--- config.mk ---
export PLATFORM = asap7
export DESIGN_NAME = mem_arbiter
export DESIGN_NICKNAME = d
export VERILOG_FILES = /design/src/rtl/mem_arbiter_pkg.sv /design/src/rtl/mem_arbiter_arb_pick.sv /design/src/rtl/mem_arbiter.sv
export SDC_FILE = /design/constraint.sdc
export NUM_CORES = 1
export LEC_CHECK = 0
export ABC_CLOCK_PERIOD_IN_PS = 290
export BUFFER_PORTS_ARGS = -buffer_cell BUFx4_ASAP7_75t_R
export CAP_MARGIN = 20
export CORE_UTILIZATION = 40
export CORNER = TC
export DETAILED_ROUTE_END_ITERATION = 7
export GPL_ROUTABILITY_DRIVEN = 0
export GPL_TIMING_DRIVEN = 0
export PLACE_DENSITY = 0.72
export SKIP_CTS_REPAIR_TIMING = 1
export SYNTH_ARGS = -nofsm -noshare
export SYNTH_HDL_FRONTEND = slang
export SYNTH_SLANG_ARGS = --single-unit
--- constraint.sdc ---
# times in ps, capacitances in fF
create_clock -name clk -period 290 [get_ports clk]
set_input_delay 43.5 -clock clk [delete_from_list [all_inputs] [get_ports clk]]
set_output_delay 43.5 -clock clk [all_outputs]
set_load 0.5 [all_outputs]
--- src/rtl/mem_arbiter_pkg.sv ---
// Shared types and default widths for the memory-port arbiter.
// Optional round-robin tie-breaking is selected by the ARB_RR_EN macro (see arb_pick).
package mem_arbiter_pkg;

   localparam int unsigned ADDR_W_DEFAULT = 28;
   localparam int unsigned LINE_W_DEFAULT = 128;

   typedef enum logic [1:0] {IDLE, GNT_I, GNT_D, RESP} state_t;
   typedef enum logic [1:0] {GR_NONE, GR_IC, GR_DC} grant_t;

endpackage

--- src/rtl/mem_arbiter_arb_pick.sv ---
// Combinational requester picker. ARB_RR_EN defined: alternate on ties using last_grant;
// otherwise the D-cache always wins a tie.
module arb_pick
   import mem_arbiter_pkg::*;
(
   input  logic   ic_req,
   input  logic   dc_req,
   input  grant_t last_grant,
   output grant_t grant
);

`ifdef ARB_RR_EN
   always_comb begin
      grant = GR_NONE;
      if (ic_req && dc_req) begin
         grant = (last_grant == GR_IC) ? GR_DC : GR_IC;
      end else if (dc_req) begin
         grant = GR_DC;
      end else if (ic_req) begin
         grant = GR_IC;
      end
   end
`else
   // History is irrelevant under fixed priority.
   logic unused_last_grant;
   assign unused_last_grant = ^last_grant;

   always_comb begin
      grant = GR_NONE;
      if (dc_req) begin
         grant = GR_DC;
      end else if (ic_req) begin
         grant = GR_IC;
      end
   end
`endif

endmodule

--- src/rtl/mem_arbiter.sv ---
// Single-outstanding arbiter sharing the memory port between I-cache and D-cache refills/write-backs.
// Tie-breaking policy follows the ARB_RR_EN macro, evaluated inside arb_pick.
module mem_arbiter
   import mem_arbiter_pkg::*;
#(
   parameter int unsigned ADDR_W = ADDR_W_DEFAULT,
   parameter int unsigned LINE_W = LINE_W_DEFAULT
) (
   input  logic              clk,
   input  logic              rst_n,
   input  logic              ic_read,
   input  logic [ADDR_W-1:0] ic_addr,
   output logic [LINE_W-1:0] ic_rdata,
   output logic              ic_ready,
   input  logic              dc_read,
   input  logic              dc_write,
   input  logic [ADDR_W-1:0] dc_addr,
   input  logic [LINE_W-1:0] dc_wdata,
   output logic [LINE_W-1:0] dc_rdata,
   output logic              dc_ready,
   output logic              mem_read,
   output logic              mem_write,
   output logic [ADDR_W-1:0] mem_addr,
   output logic [LINE_W-1:0] mem_wdata,
   input  logic [LINE_W-1:0] mem_rdata,
   input  logic              mem_ready,
   output logic              busy
);

   state_t state;
   grant_t last_grant;
   grant_t grant;

   arb_pick u_arb_pick (
      .ic_req     (ic_read),
      .dc_req     (dc_read | dc_write),
      .last_grant (last_grant),
      .grant      (grant)
   );

   always_ff @(posedge clk or negedge rst_n) begin
      if (!rst_n) begin
         state      <= IDLE;
         last_grant <= GR_DC;
         mem_read   <= 1'b0;
         mem_write  <= 1'b0;
         mem_addr   <= '0;
         mem_wdata  <= '0;
         ic_rdata   <= '0;
         dc_rdata   <= '0;
         ic_ready   <= 1'b0;
         dc_ready   <= 1'b0;
         busy       <= 1'b0;
      end else begin
         case (state)
            IDLE: begin
               if (grant == GR_DC) begin
                  state      <= GNT_D;
                  last_grant <= GR_DC;
                  busy       <= 1'b1;
                  mem_addr   <= dc_addr;
                  // A pending write-back goes first; a concurrent read is re-picked later.
                  if (dc_write) begin
                     mem_write <= 1'b1;
                     mem_wdata <= dc_wdata;
                  end else begin
                     mem_read  <= 1'b1;
                  end
               end else if (grant == GR_IC) begin
                  state      <= GNT_I;
                  last_grant <= GR_IC;
                  busy       <= 1'b1;
                  mem_addr   <= ic_addr;
                  mem_read   <= 1'b1;
               end
            end
            GNT_I: begin
               if (mem_ready) begin
                  state    <= RESP;
                  mem_read <= 1'b0;
                  ic_rdata <= mem_rdata;
                  ic_ready <= 1'b1;
               end
            end
            GNT_D: begin
               if (mem_ready) begin
                  state     <= RESP;
                  mem_read  <= 1'b0;
                  mem_write <= 1'b0;
                  dc_ready  <= 1'b1;
                  if (!mem_write) begin
                     dc_rdata <= mem_rdata;
                  end
               end
            end
            RESP: begin
               state    <= IDLE;
               ic_ready <= 1'b0;
               dc_ready <= 1'b0;
               busy     <= 1'b0;
            end
            default: state <= IDLE;
         endcase
      end
   end

endmodule
--- asap7_excerpts/config.mk ---
# Excerpt of asap7/config.mk
# The design's config.mk overrides what is set with ?=.
export DONT_USE_CELLS          = *x1p*_ASAP7* *xp*_ASAP7*
export DONT_USE_CELLS          += SDF* ICG*
export MIN_ROUTING_LAYER       ?= M2
export MIN_CLK_ROUTING_LAYER   ?= M4
export MAX_ROUTING_LAYER       ?= M7
--- asap7_excerpts/tech.lef ---
# Excerpt of asap7/lef/asap7_tech_1x_201209.lef
LAYER M2
  TYPE ROUTING ;
  DIRECTION HORIZONTAL ;
  WIDTH 0.018 ;
  PITCH 0.045 0.036 ;
END M2
LAYER M3
  TYPE ROUTING ;
  DIRECTION VERTICAL ;
  PITCH 0.036 ;
  WIDTH 0.018 ;
END M3
LAYER M4
  TYPE ROUTING ;
  DIRECTION HORIZONTAL ;
  PITCH 0.048 ;
  WIDTH 0.024 ;
END M4
LAYER M5
  TYPE ROUTING ;
  DIRECTION VERTICAL ;
  PITCH 0.048 ;
  WIDTH 0.024 ;
END M5
LAYER M6
  TYPE ROUTING ;
  DIRECTION HORIZONTAL ;
  PITCH 0.064 ;
  WIDTH 0.032 ;
END M6
LAYER M7
  TYPE ROUTING ;
  DIRECTION VERTICAL ;
  PITCH 0.064 ;
  WIDTH 0.032 ;
  TYPE ROUTING ;
  DIRECTION VERTICAL ;
END M7
# Excerpt of asap7/lef/asap7sc7p5t_28_R_1x_220121a.lef
SITE asap7sc7p5t
  CLASS CORE ;
  SIZE 0.054 BY 0.270 ;
END asap7sc7p5t
--- asap7_excerpts/setRC.tcl ---
# Excerpt of asap7/setRC.tcl
# Resistance in kohm and capacitance in fF, per um of wire. Final timing uses extracted values instead.
set_layer_rc -layer M2 -resistance 4.62311E-02 -capacitance 1.84542E-01
set_layer_rc -layer M3 -resistance 3.63251E-02 -capacitance 1.53955E-01
set_layer_rc -layer M4 -resistance 2.03083E-02 -capacitance 1.89434E-01
set_layer_rc -layer M5 -resistance 1.93005E-02 -capacitance 1.71593E-01
set_layer_rc -layer M6 -resistance 1.18619E-02 -capacitance 1.76146E-01
set_layer_rc -layer M7 -resistance 1.25311E-02 -capacitance 1.47030E-01
set_wire_rc -signal -resistance 3.23151E-02 -capacitance 1.73323E-01
set_wire_rc -clock -resistance 5.13971E-02 -capacitance 1.44549E-01
--- asap7_excerpts/cells.lib ---
/* An excerpt, not the whole library; the values are those that the flow read. It holds, for a
   selection of cell families, the type with the most total area after synthesis of the first run.
   Some cells of the worst setup path after layout of the first run are included. Delay tables are
   given for some arcs of that path, cut to the rows and columns near its slews and loads. Of an
   arc's conditions, only those that set its delay on the path are kept. Further tables are
   examples, with their first few index points only. Units and nominal conditions, the same in each
   file, are given once. Other cells, attributes and tables are omitted. */
/* asap7/lib/NLDM/asap7sc7p5t_AO_RVT_TT_nldm_211120.lib.gz */
library (asap7sc7p5t_AO_RVT_TT_nldm_211120) {
  delay_model : table_lookup;
  capacitive_load_unit (1,ff);
  leakage_power_unit : "1pW";
  time_unit : "1ps";
  voltage_unit : "1V";
  nom_temperature : 25;
  nom_voltage : 0.7;
  operating_conditions (PVT_0P7V_25C) {
    process : 1;
    temperature : 25;
    voltage : 0.7;
  }
  lu_table_template (delay_template_7x7_x1) {
    variable_1 : input_net_transition;
    variable_2 : total_output_net_capacitance;
  }
  power_lut_template (power_template_7x7_x1) {
    variable_1 : input_transition_time;
    variable_2 : total_output_net_capacitance;
  }
  cell (AO21x1_ASAP7_75t_R) {
    area : 0.08748;
    leakage_power () {
      value : 121.333;
    }
    pin (Y) {
      direction : output;
      function : "(A1 * A2) + (B)";
      timing () {
        related_pin : "B";
        timing_sense : positive_unate;
        timing_type : combinational;
        when : "(!A1 * A2)";
        cell_rise (delay_template_7x7_x1) {
          index_1 ("10, 20, 40");
          index_2 ("0.72, 1.44, 2.88");
          values ( \
            "15.5146, 18.6053, 24.4576", \
            "18.483, 21.5831, 27.4473", \
            "22.6296, 25.7789, 31.7062" \
          );
        }
      }
      internal_power () {
        related_pin : "B";
        when : "(!A1 * !A2)";
        rise_power (power_template_7x7_x1) {
          index_1 ("5, 10");
          index_2 ("0.72, 1.44");
          values ( \
            "0.101072, 0.105126", \
            "0.096912, 0.100737" \
          );
        }
      }
    }
    pin (A1) {
      direction : input;
      capacitance : 0.556025;
    }
    pin (A2) {
      direction : input;
      capacitance : 0.57002;
    }
    pin (B) {
      direction : input;
      capacitance : 0.570737;
    }
  }
}
/* asap7/lib/NLDM/asap7sc7p5t_INVBUF_RVT_TT_nldm_220122.lib.gz */
library (asap7sc7p5t_INVBUF_RVT_TT_nldm_211120) {
  lu_table_template (delay_template_7x7_x1) {
    variable_1 : input_net_transition;
    variable_2 : total_output_net_capacitance;
  }
  cell (BUFx3_ASAP7_75t_R) {
    area : 0.08748;
    pin (Y) {
      direction : output;
      function : "A";
      timing () {
        related_pin : "A";
        timing_sense : positive_unate;
        timing_type : combinational;
        cell_rise (delay_template_7x7_x1) {
          index_1 ("10, 20, 40, 80");
          index_2 ("2.88, 5.76, 11.52, 23.04, 46.08");
          values ( \
            "19.5031, 23.7218, 31.6066, 46.9681, 77.5072", \
            "22.7706, 26.961, 34.7612, 50.1283, 80.6707", \
            "28.069, 32.3295, 40.228, 55.5787, 85.9752", \
            "35.2581, 39.5581, 47.4627, 62.842, 93.3083" \
          );
        }
      }
    }
    pin (A) {
      direction : input;
      capacitance : 0.62959;
    }
  }
  cell (BUFx6f_ASAP7_75t_R) {
    area : 0.1458;
    pin (Y) {
      direction : output;
      function : "A";
      timing () {
        related_pin : "A";
        timing_sense : positive_unate;
        timing_type : combinational;
        cell_rise (delay_template_7x7_x1) {
          index_1 ("10, 20, 40");
          index_2 ("2.88, 5.76, 11.52");
          values ( \
            "16.4199, 18.8364, 23.095", \
            "19.7255, 22.1322, 26.3731", \
            "24.7103, 27.1907, 31.4782" \
          );
        }
      }
    }
    pin (A) {
      direction : input;
      capacitance : 1.20287;
    }
  }
}
/* asap7/lib/NLDM/asap7sc7p5t_SEQ_RVT_TT_nldm_220123.lib */
library (asap7sc7p5t_SEQ_RVT_TT_nldm_220123) {
  lu_table_template (delay_template_7x7) {
    variable_1 : input_net_transition;
    variable_2 : total_output_net_capacitance;
  }
  power_lut_template (passive_power_template_7x1) {
    variable_1 : input_transition_time;
  }
  cell (DFFASRHQNx1_ASAP7_75t_R) {
    area : 0.37908;
    leakage_power () {
      value : 288.555;
    }
    pin (QN) {
      direction : output;
      function : "IQN";
      timing () {
        related_pin : "CLK";
        timing_sense : non_unate;
        timing_type : rising_edge;
        cell_rise (delay_template_7x7) {
          index_1 ("10, 20");
          index_2 ("0.72, 1.44");
          values ( \
            "53.0107, 58.1956", \
            "56.3661, 61.5683" \
          );
        }
      }
    }
    pin (CLK) {
      direction : input;
      capacitance : 0.462899;
      internal_power () {
        when : "(!D * !RESETN * !SETN * !QN)";
        rise_power (passive_power_template_7x1) {
          index_1 ("5, 10, 20");
          values ( \
            "0.267014, 0.264108, 0.259228" \
          );
        }
      }
    }
    pin (D) {
      direction : input;
      capacitance : 0.561679;
    }
    pin (RESETN) {
      direction : input;
      capacitance : 0.73979;
    }
    pin (SETN) {
      direction : input;
      capacitance : 1.07945;
    }
    ff (IQN,IQNN) {
      clear : "!SETN";
      clocked_on : "CLK";
      next_state : "!D";
      preset : "!RESETN";
    }
  }
}
/* asap7/lib/NLDM/asap7sc7p5t_SIMPLE_RVT_TT_nldm_211120.lib.gz */
library (asap7sc7p5t_SIMPLE_RVT_TT_nldm_211120) {
  lu_table_template (delay_template_7x7_x1) {
    variable_1 : input_net_transition;
    variable_2 : total_output_net_capacitance;
  }
  cell (AND2x2_ASAP7_75t_R) {
    area : 0.08748;
    pin (Y) {
      direction : output;
      function : "(A * B)";
      timing () {
        related_pin : "A";
        timing_sense : positive_unate;
        timing_type : combinational;
        cell_rise (delay_template_7x7_x1) {
          index_1 ("10, 20");
          index_2 ("1.44, 2.88");
          values ( \
            "20.8447, 24.452", \
            "23.1758, 26.7769" \
          );
        }
      }
    }
    pin (A) {
      direction : input;
      capacitance : 0.483326;
    }
    pin (B) {
      direction : input;
      capacitance : 0.526322;
    }
  }
  cell (AND4x1_ASAP7_75t_R) {
    area : 0.10206;
    leakage_power () {
      value : 92.1278;
    }
    pin (Y) {
      direction : output;
      function : "(A * B * C * D)";
      timing () {
        related_pin : "D";
        timing_sense : positive_unate;
        timing_type : combinational;
        cell_rise (delay_template_7x7_x1) {
          index_1 ("20, 40, 80");
          index_2 ("1.44, 2.88");
          values ( \
            "36.2086, 43.1849", \
            "38.8643, 45.865", \
            "42.8539, 50.0161" \
          );
        }
      }
    }
    pin (A) {
      direction : input;
      capacitance : 0.59462;
    }
    pin (B) {
      direction : input;
      capacitance : 0.552521;
    }
    pin (C) {
      direction : input;
      capacitance : 0.549304;
    }
    pin (D) {
      direction : input;
      capacitance : 0.567779;
    }
  }
}
### Use of the excerpt's cells after synthesis of the first run

Instances and area
* DFFASRHQNx1: count 419, area 158.835 um^2
* AO21x1: count 417, area 36.479 um^2
* AND4x1: count 256, area 26.127 um^2
* BUFx3: count 35, area 3.062 um^2
* BUFx6f: count 16, area 2.333 um^2
* AND2x2: count 3, area 0.262 um^2
* other types (14): count 761, area 47.793 um^2
* total: count 1907, area 274.891 um^2

### Cell delays on the worst setup path of the routed design of the first run

With extracted wires. A load is pins plus wire; the timer also models wire resistance, so a delay can differ from the table's value at that load.

* kind: register to register
* launch clock arrival: 96.6 ps

Arc by arc
* DFFASRHQNx1: pins CLK to QN, edge in and out rise to rise, wire delay to the input 0.0 ps, slew at the input 16.1 ps, load 1.27 fF, cell delay 59.0 ps, arrival at the output 155.5 ps
* BUFx6f: pins A to Y, edge in and out rise to rise, wire delay to the input 0.1 ps, slew at the input 24.4 ps, load 6.80 fF, cell delay 23.7 ps, arrival at the output 179.3 ps
* AND2x2: pins A to Y, edge in and out rise to rise, wire delay to the input 0.9 ps, slew at the input 15.2 ps, load 2.68 fF, cell delay 25.1 ps, arrival at the output 205.3 ps
* BUFx3: pins A to Y, edge in and out rise to rise, wire delay to the input 0.2 ps, slew at the input 17.3 ps, load 14.41 fF, cell delay 35.7 ps, arrival at the output 241.2 ps
* BUFx3: pins A to Y, edge in and out rise to rise, wire delay to the input 4.4 ps, slew at the input 51.4 ps, load 8.20 fF, cell delay 36.3 ps, arrival at the output 281.9 ps
* AND4x1: pins D to Y, edge in and out rise to rise, wire delay to the input 2.8 ps, slew at the input 32.2 ps, load 1.66 fF, cell delay 38.8 ps, arrival at the output 323.4 ps
* AO21x1: pins B to Y, edge in and out rise to rise, wire delay to the input 0.5 ps, slew at the input 23.4 ps, load 0.74 fF, cell delay 19.3 ps, arrival at the output 343.1 ps

* arrival: 343.2 ps
* data required time: 362.5 ps
* slack: 19.3 ps

==> results of run 1 <==
worst paths after layout:
path / depth (start not counted) / end / start / slack (ps)
setup / recovery: 6 / dc_rdata[77] / state[0] / 19
hold reg to reg: 1 / busy / busy / 58
hold / removal: 4 / ic_rdata[112] / mem_rdata[112] / 2
setup reg to reg: 6 / dc_rdata[77] / state[0] / 19
max in group asynchronous: 6 / dc_rdata[3] / rst_n / 36
min in group asynchronous: 4 / mem_wdata[80] / rst_n / 13
flip-flops by register name, indices dropped and copies added, names as in the netlist:
register,cells
busy,1
dc_rdata,128
dc_ready,1
ic_rdata,128
ic_ready,1
mem_addr,28
mem_read,1
mem_wdata,128
mem_write,1
state,2
synthesized netlist by cell type:
library cell	n
NOR2x1	133
AND4x1	256
BUFx4f	3
OAI21x1	1
OR3x1	31
AO21x1	417
OA211x2	1
AND3x1	1
BUFx3	35
TIEHIx1	1
BUFx12f	1
BUFx2	106
DFFASRHQNx1	419
INVx2	2
OA21x2	59
OR4x1	1
NAND2x1	2
AND2x2	3
BUFx6f	16
INVx1	419
cell families after synthesis:
group | count (synthesis)
compound gates | 478
flops | 419
simple gates | 427
buf+inv | 582
other cells | 1
per-stage QoR:
| stage | hold slack, ps | setup TNS [ps] | worst slack (ps) |
|---|---|---|---|
| final | 1.83 | 0 | 19.3 |
| after global placement | 57.5 | -61587 | -184 |
| after detailed placement | 56.9 | 0 | 15.2 |
| after global routing | -0.399 | 0 | 3.42 |
| after CTS | -51.1 | 0 | 11.7 |
| after floorplan | 22.3 | 0 | 58.9 |
critical path: stages (launching register included):
cell	delay, ps
DFFASRHQNx1	59
BUFx6f	24
AND2x2	25
BUFx3	36
BUFx3	36
AND4x1	39
AO21x1	19
final cells by class:
| cell class | count | area (um^2) | area share (%) |
|---|---|---|---|
| flip-flops and latches | 419 | 159 | 37.9 |
| repair buffers | 1190 | 109 | 26.1 |
| multi-input cells | 905 | 83.8 | 20.0 |
| inverters | 421 | 18.4 | 4.40 |
| tie cells | 419 | 18.3 | 4.37 |
| plain buffers | 161 | 13.7 | 3.28 |
| clock buffers | 39 | 9.61 | 2.29 |
| well taps | 241 | 7.03 | 1.67 |
| clock inverters | 4 | 0.306 | 0.0730 |
power by group:
group,internal (W),switching [W]
Combinational,0.00258,0.00206
Sequential,0.00285,0.000363
Clock,0.000689,0.000597
metal layers:
metal  part of all wire [%]  up-vias  track usage, %
M4                       17      385            7.80
M1                        -     9027               -
M7                        0        -               0
M3                       47     2454            24.8
M5                      4.1        0            3.57
M2                       32    13600            28.3
M6                        0        0               0
==> run_results.csv, run 1 <==
group,metric,value,unit
status,status,"complete, but fails checks",
status,violations,"slew limit",
yosys,ys_seq_area_share,57.8,%
finish,nNetsFinal,3859,
sta,slew_headroom,-1.65,%
finish,area_growth_syn_to_layout,52.6,%
yosys,syn_area_per_cell,0.144,um^2
clock_tree,clock_latency,97,ps
yosys,synth-compound-area-share,15.5,%
finish,final_cell_mix,"733 x BUFx4, 562 x BUFx2, 419 x INVx1, 419 x DFFASRHQNx1, 419 x TIEHIx1",
setup_path,startpoint_type,"flip-flop",
global_route,grt_max_degree,125,
yosys,syn_inst,1907,
global_route,gr-usage-all-layers,13.0,%
yosys,ys_types,20,
finish,antenna_cells,0,
place,hpwl,7.15,mm
route,wirelength,9.44,mm
sta,slew_violations,10,
place,place_area,377,um^2
setup_path,critPathRequiredTime,363,ps
place,portBuffers,734,
route,firstDrtPassIters,4,
route,ant_nets,0,
finish,final_common_cell,"BUFx4",
clock_tree,clkSlewWorstSetupHoldPaths,22,ps
sta,setup_viol,0,
global_route,grt_pass1_vias,21100,
yosys,synth_area,275,um^2
yosys,synth_top_area_share,57.8,%
yosys,synth_comb_area_leader,"compound AO/OA/AOI/OAI gates",
clock_tree,cts_buffers,24,
yosys,synthAdderAreaFrac,0,%
sta,finClkSkew,9.66,ps
finish,drive_above_1_share,41.0,%
sta,min_period,271,ps
global_route,grt_pass1_wl,13.0,mm
die,rows,96,
sta,rsz0062_at_grt,"false",
clock_tree,cts_tree,"built",
die,io_pins,735,
die,die_y,28.2,um
route,wl_m4,1.64,mm
sta,worstMarginPinSlew,325,ps
setup_path,crit_fanout,10,
die,die_w,28.2,um
finish,final_cell_area,420,um^2
yosys,synth.ff_latch_count,419,
die,core,677,um^2
global_route,grt_overflow_total,0,
place,placedCellCount,3303,
yosys,ys_top_cells_by_area,"DFFASRHQNx1 58%, AO21x1 13%, AND4x1 9.5%",
die,dieArea,796,um^2
sta,hold_viol,0,
setup_path,crit_type,"reg -> reg",
worst_hold_path,min-delay-path-class,"in -> reg",
yosys,synthXorXnorAreaFrac,0,%
route,drc,0,
yosys,synth-simple-area-share,15.0,%
power_and_ir_drop,ir_worst_vdd,0.00968,V
route,via_per_inst,6.70,
finish,instances_no_fill,3799,
finish,utilization,61.9,%
sta,fmax,3.69,GHz
route,m2_length,2.98,mm
clock_tree,htree_levels,1,
route,routedWlPerCell,2.48,um
power_and_ir_drop,powerDensity,21800,mW/mm^2
route,drt_iter0_drc,683,
yosys,synth_largest_area_cell,"DFFASRHQNx1",
setup_path,critPathCaptureType,"flip-flop",
die,start_util,40.6,%
power_and_ir_drop,leakagePower,310,nW
finish,fillerInstances,3148,
yosys,ys_warn_count,1,
route,route.m3.wl,4.43,mm
clock_tree,cts_root_buf,"BUFx8",
clock_tree,cts.sinks,419,
clock_tree,clockBufferDepth,3,
power_and_ir_drop,finalPower,0.00913,W
route,via_count,25400,
setup_path,cp.arrival,343,ps
run,maxCapViolCount,0,
sta,period_share,93.3,%
(Power assumes the default switching activity.)
==> run 2, diff against run 1 <==
--- a/config.mk
+++ b/config.mk
@@ -8,6 +8,7 @@
 export ABC_CLOCK_PERIOD_IN_PS = 290
 export BUFFER_PORTS_ARGS = -buffer_cell BUFx4_ASAP7_75t_R
 export CAP_MARGIN = 20
+export CORE_ASPECT_RATIO = 0.9
 export CORE_UTILIZATION = 40
 export CORNER = TC
 export DETAILED_ROUTE_END_ITERATION = 7
==> run 2 against run 1 <==
The flow now finishes without violations. Combinational power about the same. Clock-buffer cell count is 3 lower. Largest power group unchanged. Register-to-register slack got worse by 8 ps. Critical path type unchanged. Die area about the same. Design area is 0.58% lower.
==> run_results.csv, run 2 (synthesis gave the netlist of run 1 again) <==
group,metric,value,unit
route,firstDrtPassIters,4,
sta,slew_headroom,5.00,%
sta,finClkSkew,10.1,ps
setup_path,cp.arrival,350,ps
route,via_count,25400,
finish,ff_latch_area,159,um^2
global_route,grt_max_degree,118,
setup_path,critPathMostFrequentCell,"BUFx2",
power_and_ir_drop,leakagePower,308,nW
die,start_util,40.5,%
setup_path,crit_fanout,10,
sta,min_period,279,ps
setup_path,critical-path-max-stage-delay,61,ps
clock_tree,cts_root_buf,"BUFx8",
power_and_ir_drop,finalPower,0.00913,W
die,io_pins,735,
setup_path,cp_slowest_cell,"DFFASRHQNx1",
finish,area_growth_syn_to_layout,51.8,%
finish,multi_input_area,83.8,um^2
clock_tree,clockBufferDepth,3,
finish,drive_above_1_share,40.6,%
die,dieArea,796,um^2
run,maxCapViolCount,0,
route,drt_iter0_drc,453,
setup_path,crit_start,"state[0]",
global_route,grt_overflow_total,0,
setup_path,critPathBufInv,4,
place,place_ws,2.53,ps
clock_tree,cts_buffers,24,
die,die_y,26.9,um
setup_path,path_delay_family,"buffers and inverters",
power_and_ir_drop,combPwrFrac,50.9,%
setup_path,cp_cell_sequence,"BUFx6f, INVx2, BUFx2, BUFx2, AND4x1, AO21x1",
clock_tree,clkSlewWorstSetupHoldPaths,18,ps
status,status,"finished clean",
power_and_ir_drop,ir_worst_vdd,0.00638,V
sta,worstMarginPinSlew,304,ps
place,hpwl,7.08,mm
worst_hold_path,hp-start,"mem_rdata[86]",
clock_tree,clock_latency,96,ps
global_route,gr-usage-all-layers,13.0,%
setup_path,critPathCaptureType,"flip-flop",
finish,fillerInstances,3111,
route,ant_nets,0,
route,drc,0,
finish,final_cell_mix,"733 x BUFx4, 539 x BUFx2, 419 x INVx1, 419 x DFFASRHQNx1, 419 x TIEHIx1",
sta,slew_violations,0,
global_route,grt_pass1_wl,12.9,mm
route,routedWlPerCell,2.53,um
worst_hold_path,min-delay-path-class,"in -> reg",
power_and_ir_drop,internal-power,0.00608,W
place,portBuffers,734,
power_and_ir_drop,powerDensity,21900,mW/mm^2
sta,setup_viol,0,
finish,antenna_cells,0,
route,via_per_inst,6.76,
die,core,678,um^2
finish,nNetsFinal,3835,
setup_path,critPathRequiredTime,361,ps
die,rows,91,
sta,period_share,96.2,%
power_and_ir_drop,p_switching,0.00305,W
global_route,grt_pass1_vias,21300,
power_and_ir_drop,netSwitchingFraction,33.4,%
finish,final_common_cell,"BUFx4",
route,wirelength,9.51,mm
setup_path,startpoint_type,"flip-flop",
sta,hold_slack,3.30,ps
sta,fmax,3.58,GHz
setup_path,rr_startpoint,"state[0]",
power_and_ir_drop,pwr-share-seq,35.2,%
clock_tree,cts_tree,"built",
setup_path,crit_type,"reg -> reg",
sta,worst_slack,10.9,ps
finish,largest_registers,"dc_rdata x128, ic_rdata x128, mem_wdata x128",
sta,hold_viol,0,
clock_tree,cts.sinks,419,
clock_tree,htree_levels,1,
power_and_ir_drop,p_clk_share,13.9,%
die,die_w,29.6,um
## run 2: worst min-delay path: cells and delay by family
kind                   cells  cell delay (ps)
buffers and inverters      2               39
AO/OA/AOI/OAI              1               18
AND/OR/NAND/NOR            1               18
## run 2: through the flow
step	cells	utilization, %	setup TNS [ps]	area (um^2)
after floorplan	2325	-	0	293
after global placement	3287	55.3	-61919	375
final	3760	61.5	0	417
after global routing	3760	61.5	-0.603	417
after detailed placement	3290	55.5	0	376
after CTS	3331	56.9	0	386
## run 2: power groups by stage
stage	Sequential, W	Clock, W	Combinational (W)
final	0.00322	0.00127	0.00465
after global routing	0.00325	0.00132	0.00484
after CTS	0.00321	0.00127	0.00452
after detailed placement	0.00325	0	0.00449
after global placement	0.00325	0	0.00445
after floorplan	0.00320	0	0.00243
## run 2: layer usage
layer	GRT usage [%]	up-vias	routed length [um]
M1	-	8977	-
M2	27.4	13500	2930
M3	24.8	2513	4450
M4	8.83	411	1730
M5	3.55	6	394
M6	0	0	1
M7	0	-	0
## run 2: final timing paths
check / to / slack, ps / cells past startpoint
min in group asynchronous: mem_wdata[59] / 9 / 4
max reg2reg: ic_rdata[31] / 11 / 6
max in group asynchronous: dc_rdata[125] / 21 / 6
min: ic_rdata[86] / 3 / 4
max: ic_rdata[31] / 11 / 6
min reg2reg: busy / 58 / 1
## run 2: cell type report
| class | instances | share of cell area (%) |
|---|---|---|
| plain buffers | 161 | 3.29 |
| clock buffers | 36 | 2.17 |
| clock inverters | 5 | 0.133 |
| inverters | 421 | 4.42 |
| multi-input cells | 905 | 20.1 |
| flip-flops and latches | 419 | 38.1 |
| well taps | 228 | 1.59 |
| tie cells | 419 | 4.39 |
| repair buffers | 1166 | 25.8 |
==> run 3, diff against run 2 <==
--- a/config.mk
+++ b/config.mk
@@ -5,6 +5,7 @@
 export SDC_FILE = /design/constraint.sdc
 export NUM_CORES = 1
 export LEC_CHECK = 0
+export ABC_AREA = 1
 export ABC_CLOCK_PERIOD_IN_PS = 290
 export BUFFER_PORTS_ARGS = -buffer_cell BUFx4_ASAP7_75t_R
 export CAP_MARGIN = 20
@@ -14,7 +15,7 @@
 export DETAILED_ROUTE_END_ITERATION = 7
 export GPL_ROUTABILITY_DRIVEN = 0
 export GPL_TIMING_DRIVEN = 0
-export PLACE_DENSITY = 0.72
+export PLACE_DENSITY = 0.71
 export SKIP_CTS_REPAIR_TIMING = 1
 export SYNTH_ARGS = -nofsm -noshare
 export SYNTH_HDL_FRONTEND = slang
==> run 3 against run 2 <==
Clock skew is 0.84 ps higher. Setup slack worse by 1.9 ps. Design area rose by 6.2%. Worst hold slack better by 0.34 ps. First-iteration DRC count grew 2.0%. Final cell count grew 7.4%. Maximum frequency decreased by 0.66%. Critical endpoint is now mem_write. Largest cell class unchanged. Largest power group unchanged.
==> run_results.csv, run 3 <==
group,metric,value,unit
yosys,synth-simple-area-share,10.1,%
sta,rsz0062_at_grt,"false",
finish,final_common_cell,"BUFx4",
route,wirelength,9.05,mm
power_and_ir_drop,leakagePower,326,nW
global_route,grt_use_m4,6.35,%
sta,period_share,96.9,%
global_route,grt_max_degree,122,
sta,slew_headroom,0.465,%
status,status,"finished clean",
finish,antenna_cells,0,
yosys,yosys_most_used_dff,"DFFASRHQNx1",
yosys,synthXorXnorAreaFrac,0,%
global_route,use_m3,24.0,%
yosys,synth_area,287,um^2
setup_path,reg2reg_to,"dc_rdata[34]",
yosys,synth-compound-area-share,21.0,%
sta,min_period,281,ps
worst_hold_path,hold_depth,4,
route,firstDrtPassIters,4,
route,via_count,25000,
setup_path,cp.arrival,237,ps
sta,fmax,3.56,GHz
power_and_ir_drop,ir_worst_vdd,0.00685,V
setup_path,rr_worst_depth,8,
place,placedCellCount,3385,
finish,largest_registers,"dc_rdata x128, ic_rdata x128, mem_wdata x128",
global_route,grt_util_m2,24.5,%
route,ant_nets,0,
place,portBuffers,734,
place,hpwl,6.88,mm
sta,slew_violations,0,
yosys,ys_seq_area_share,55.4,%
clock_tree,cts_tree,"built",
place,place_ws,11.4,ps
global_route,grt_pass1_wl,12.7,mm
yosys,synth_largest_area_cell,"DFFASRHQNx1",
clock_tree,clockBufferDepth,3,
route,routedWlPerCell,2.24,um
yosys,yosys.cell_count.top_type,"INVx1",
clock_tree,cts_root_buf,"BUFx8",
yosys,ys_types,19,
clock_tree,cts_buffers,24,
sta,worst_slack,9.02,ps
clock_tree,clkSlewWorstSetupHoldPaths,25,ps
die,start_util,40.6,%
yosys,synth_top_area_share,55.4,%
yosys,synth_commonest_cells,"548 x INVx1, 419 x DFFASRHQNx1, 289 x AOI21x1, 288 x NOR2x1, 260 x AO21x1",
setup_path,regToRegSetupSlack,20,ps
die,rows,93,
finish,nNetsFinal,4108,
die,io_pins,735,
route,drc,0,
setup_path,rr_startpoint,"state[1]",
route,drt_iter0_drc,462,
yosys,ys_top_cells_by_area,"DFFASRHQNx1 55%, AOI21x1 12%, NOR2x1 8.8%",
setup_path,crit_type,"reg -> out",
setup_path,critPathRequiredTime,247,ps
setup_path,startpoint_type,"flip-flop",
power_and_ir_drop,powerDensity,22000,mW/mm^2
worst_hold_path,min-delay-path-class,"in -> reg",
run,maxCapViolCount,0,
clock_tree,htree_levels,1,
die,die_w,30.2,um
global_route,grt_overflow_total,0,
sta,worstMarginPinSlew,319,ps
yosys,syn_area_per_cell,0.144,um^2
global_route,busiest_layer,"M2",
yosys,synthAdderAreaFrac,0,%
yosys,ys_warn_count,1,
place,place_area,388,um^2
global_route,grt_pass1_vias,20900,
sta,setup_viol,0,
setup_path,critPathCaptureType,"primary output",
worst_hold_path,holdPathEnd,"mem_wdata[33]",
global_route,gr-usage-all-layers,12.2,%
finish,final_cell_area,443,um^2
finish,instances_no_fill,4039,
sta,hold_viol,0,
clock_tree,cts.sinks,419,
finish,final_cell_mix,"733 x BUFx4, 652 x BUFx2, 547 x INVx1",
finish,utilization,62.7,%
yosys,synth.ff_latch_count,419,
worst_hold_path,hp-start,"dc_wdata[33]",
finish,drive_above_1_share,39.8,%
yosys,synth_comb_area_leader,"compound AO/OA/AOI/OAI gates",
sta,finClkSkew,11.0,ps
die,die_y,27.4,um
die,dieArea,828,um^2
setup_path,crit_fanout,10,
die,core,706,um^2
finish,area_growth_syn_to_layout,54.6,%
yosys,async_reset_ff_share,100,%
route,via_per_inst,6.18,
clock_tree,clock_latency,98,ps
yosys,syn_inst,1997,
run 3: cell types whose count changed in the layout (fill, tap and decap cells not counted), sizes merged:
cell	delta
AND2	+1
AND3	+3
AND4	-256
AO21	-157
AOI21	+289
BUF	+139
INV	+130
NAND2	+1
NOR2	+155
OA21	-58
OA211	-1
OAI21	+30
OR3	-1
OR4	-1
run 3: worst max-delay path by stage:
stage	start	to	slack (ps)	depth (start not counted)
floorplan	state[1]	dc_rdata[107]	40	7
global placement	rst_n	mem_wdata[84]	-184	1
detailed placement	state[1]	dc_rdata[18]	11	7
CTS	mem_write	mem_write	-35	4
global route	mem_write	mem_write	0.3	4
finish	mem_write	mem_write	9	4
run 3: cells by family after synthesis:
family | count (synthesis)
buffers and inverters | 667
AOI/OAI and AO/OA | 581
DFF | 419
and+or+nand+nor | 329
other | 1
run 3: layer usage:
layer / share of wire (%) / routed length, um
M7: 0 / 0
M6: 0 / 0
M5: 7.1 / 639
M3: 49 / 4460
M4: 13 / 1200
M2: 30 / 2750
run 3: final cells by class:
cell class,count,area [um^2]
flip-flops and latches,419,159
well taps,233,6.79
plain buffers,117,14.8
tie cells,419,18.3
clock inverters,6,0.510
repair buffers,1349,121
clock buffers,36,9.27
fillers,3337,264
multi-input cells,910,89.0
inverters,550,24.2
run 3: metrics by stage:
stage | TNS, ps | total power, W | hold WS, ps
floorplan | 0 | 0.00616 | 22.3
global placement | -64827 | 0.00827 | 59.4
detailed placement | 0 | 0.00832 | 55.9
CTS | -35.0 | 0.00960 | -58.2
global route | 0 | 0.0101 | 0.0741
finish | 0 | 0.00976 | 3.63
run 3: critical path, cell delays in order (launching register included):
cell and delay, ps:
DFFASRHQNx1 57, BUFx3 26, BUFx12f 23, INVx4 8, BUFx4 23
run 3: power by group:
part | leakage [nW] | internal (W) | switching [W]
sequential | 74.3 | 0.00298 | 0.000491
clock | 14.9 | 0.000676 | 0.000616
combinational | 237 | 0.00273 | 0.00227
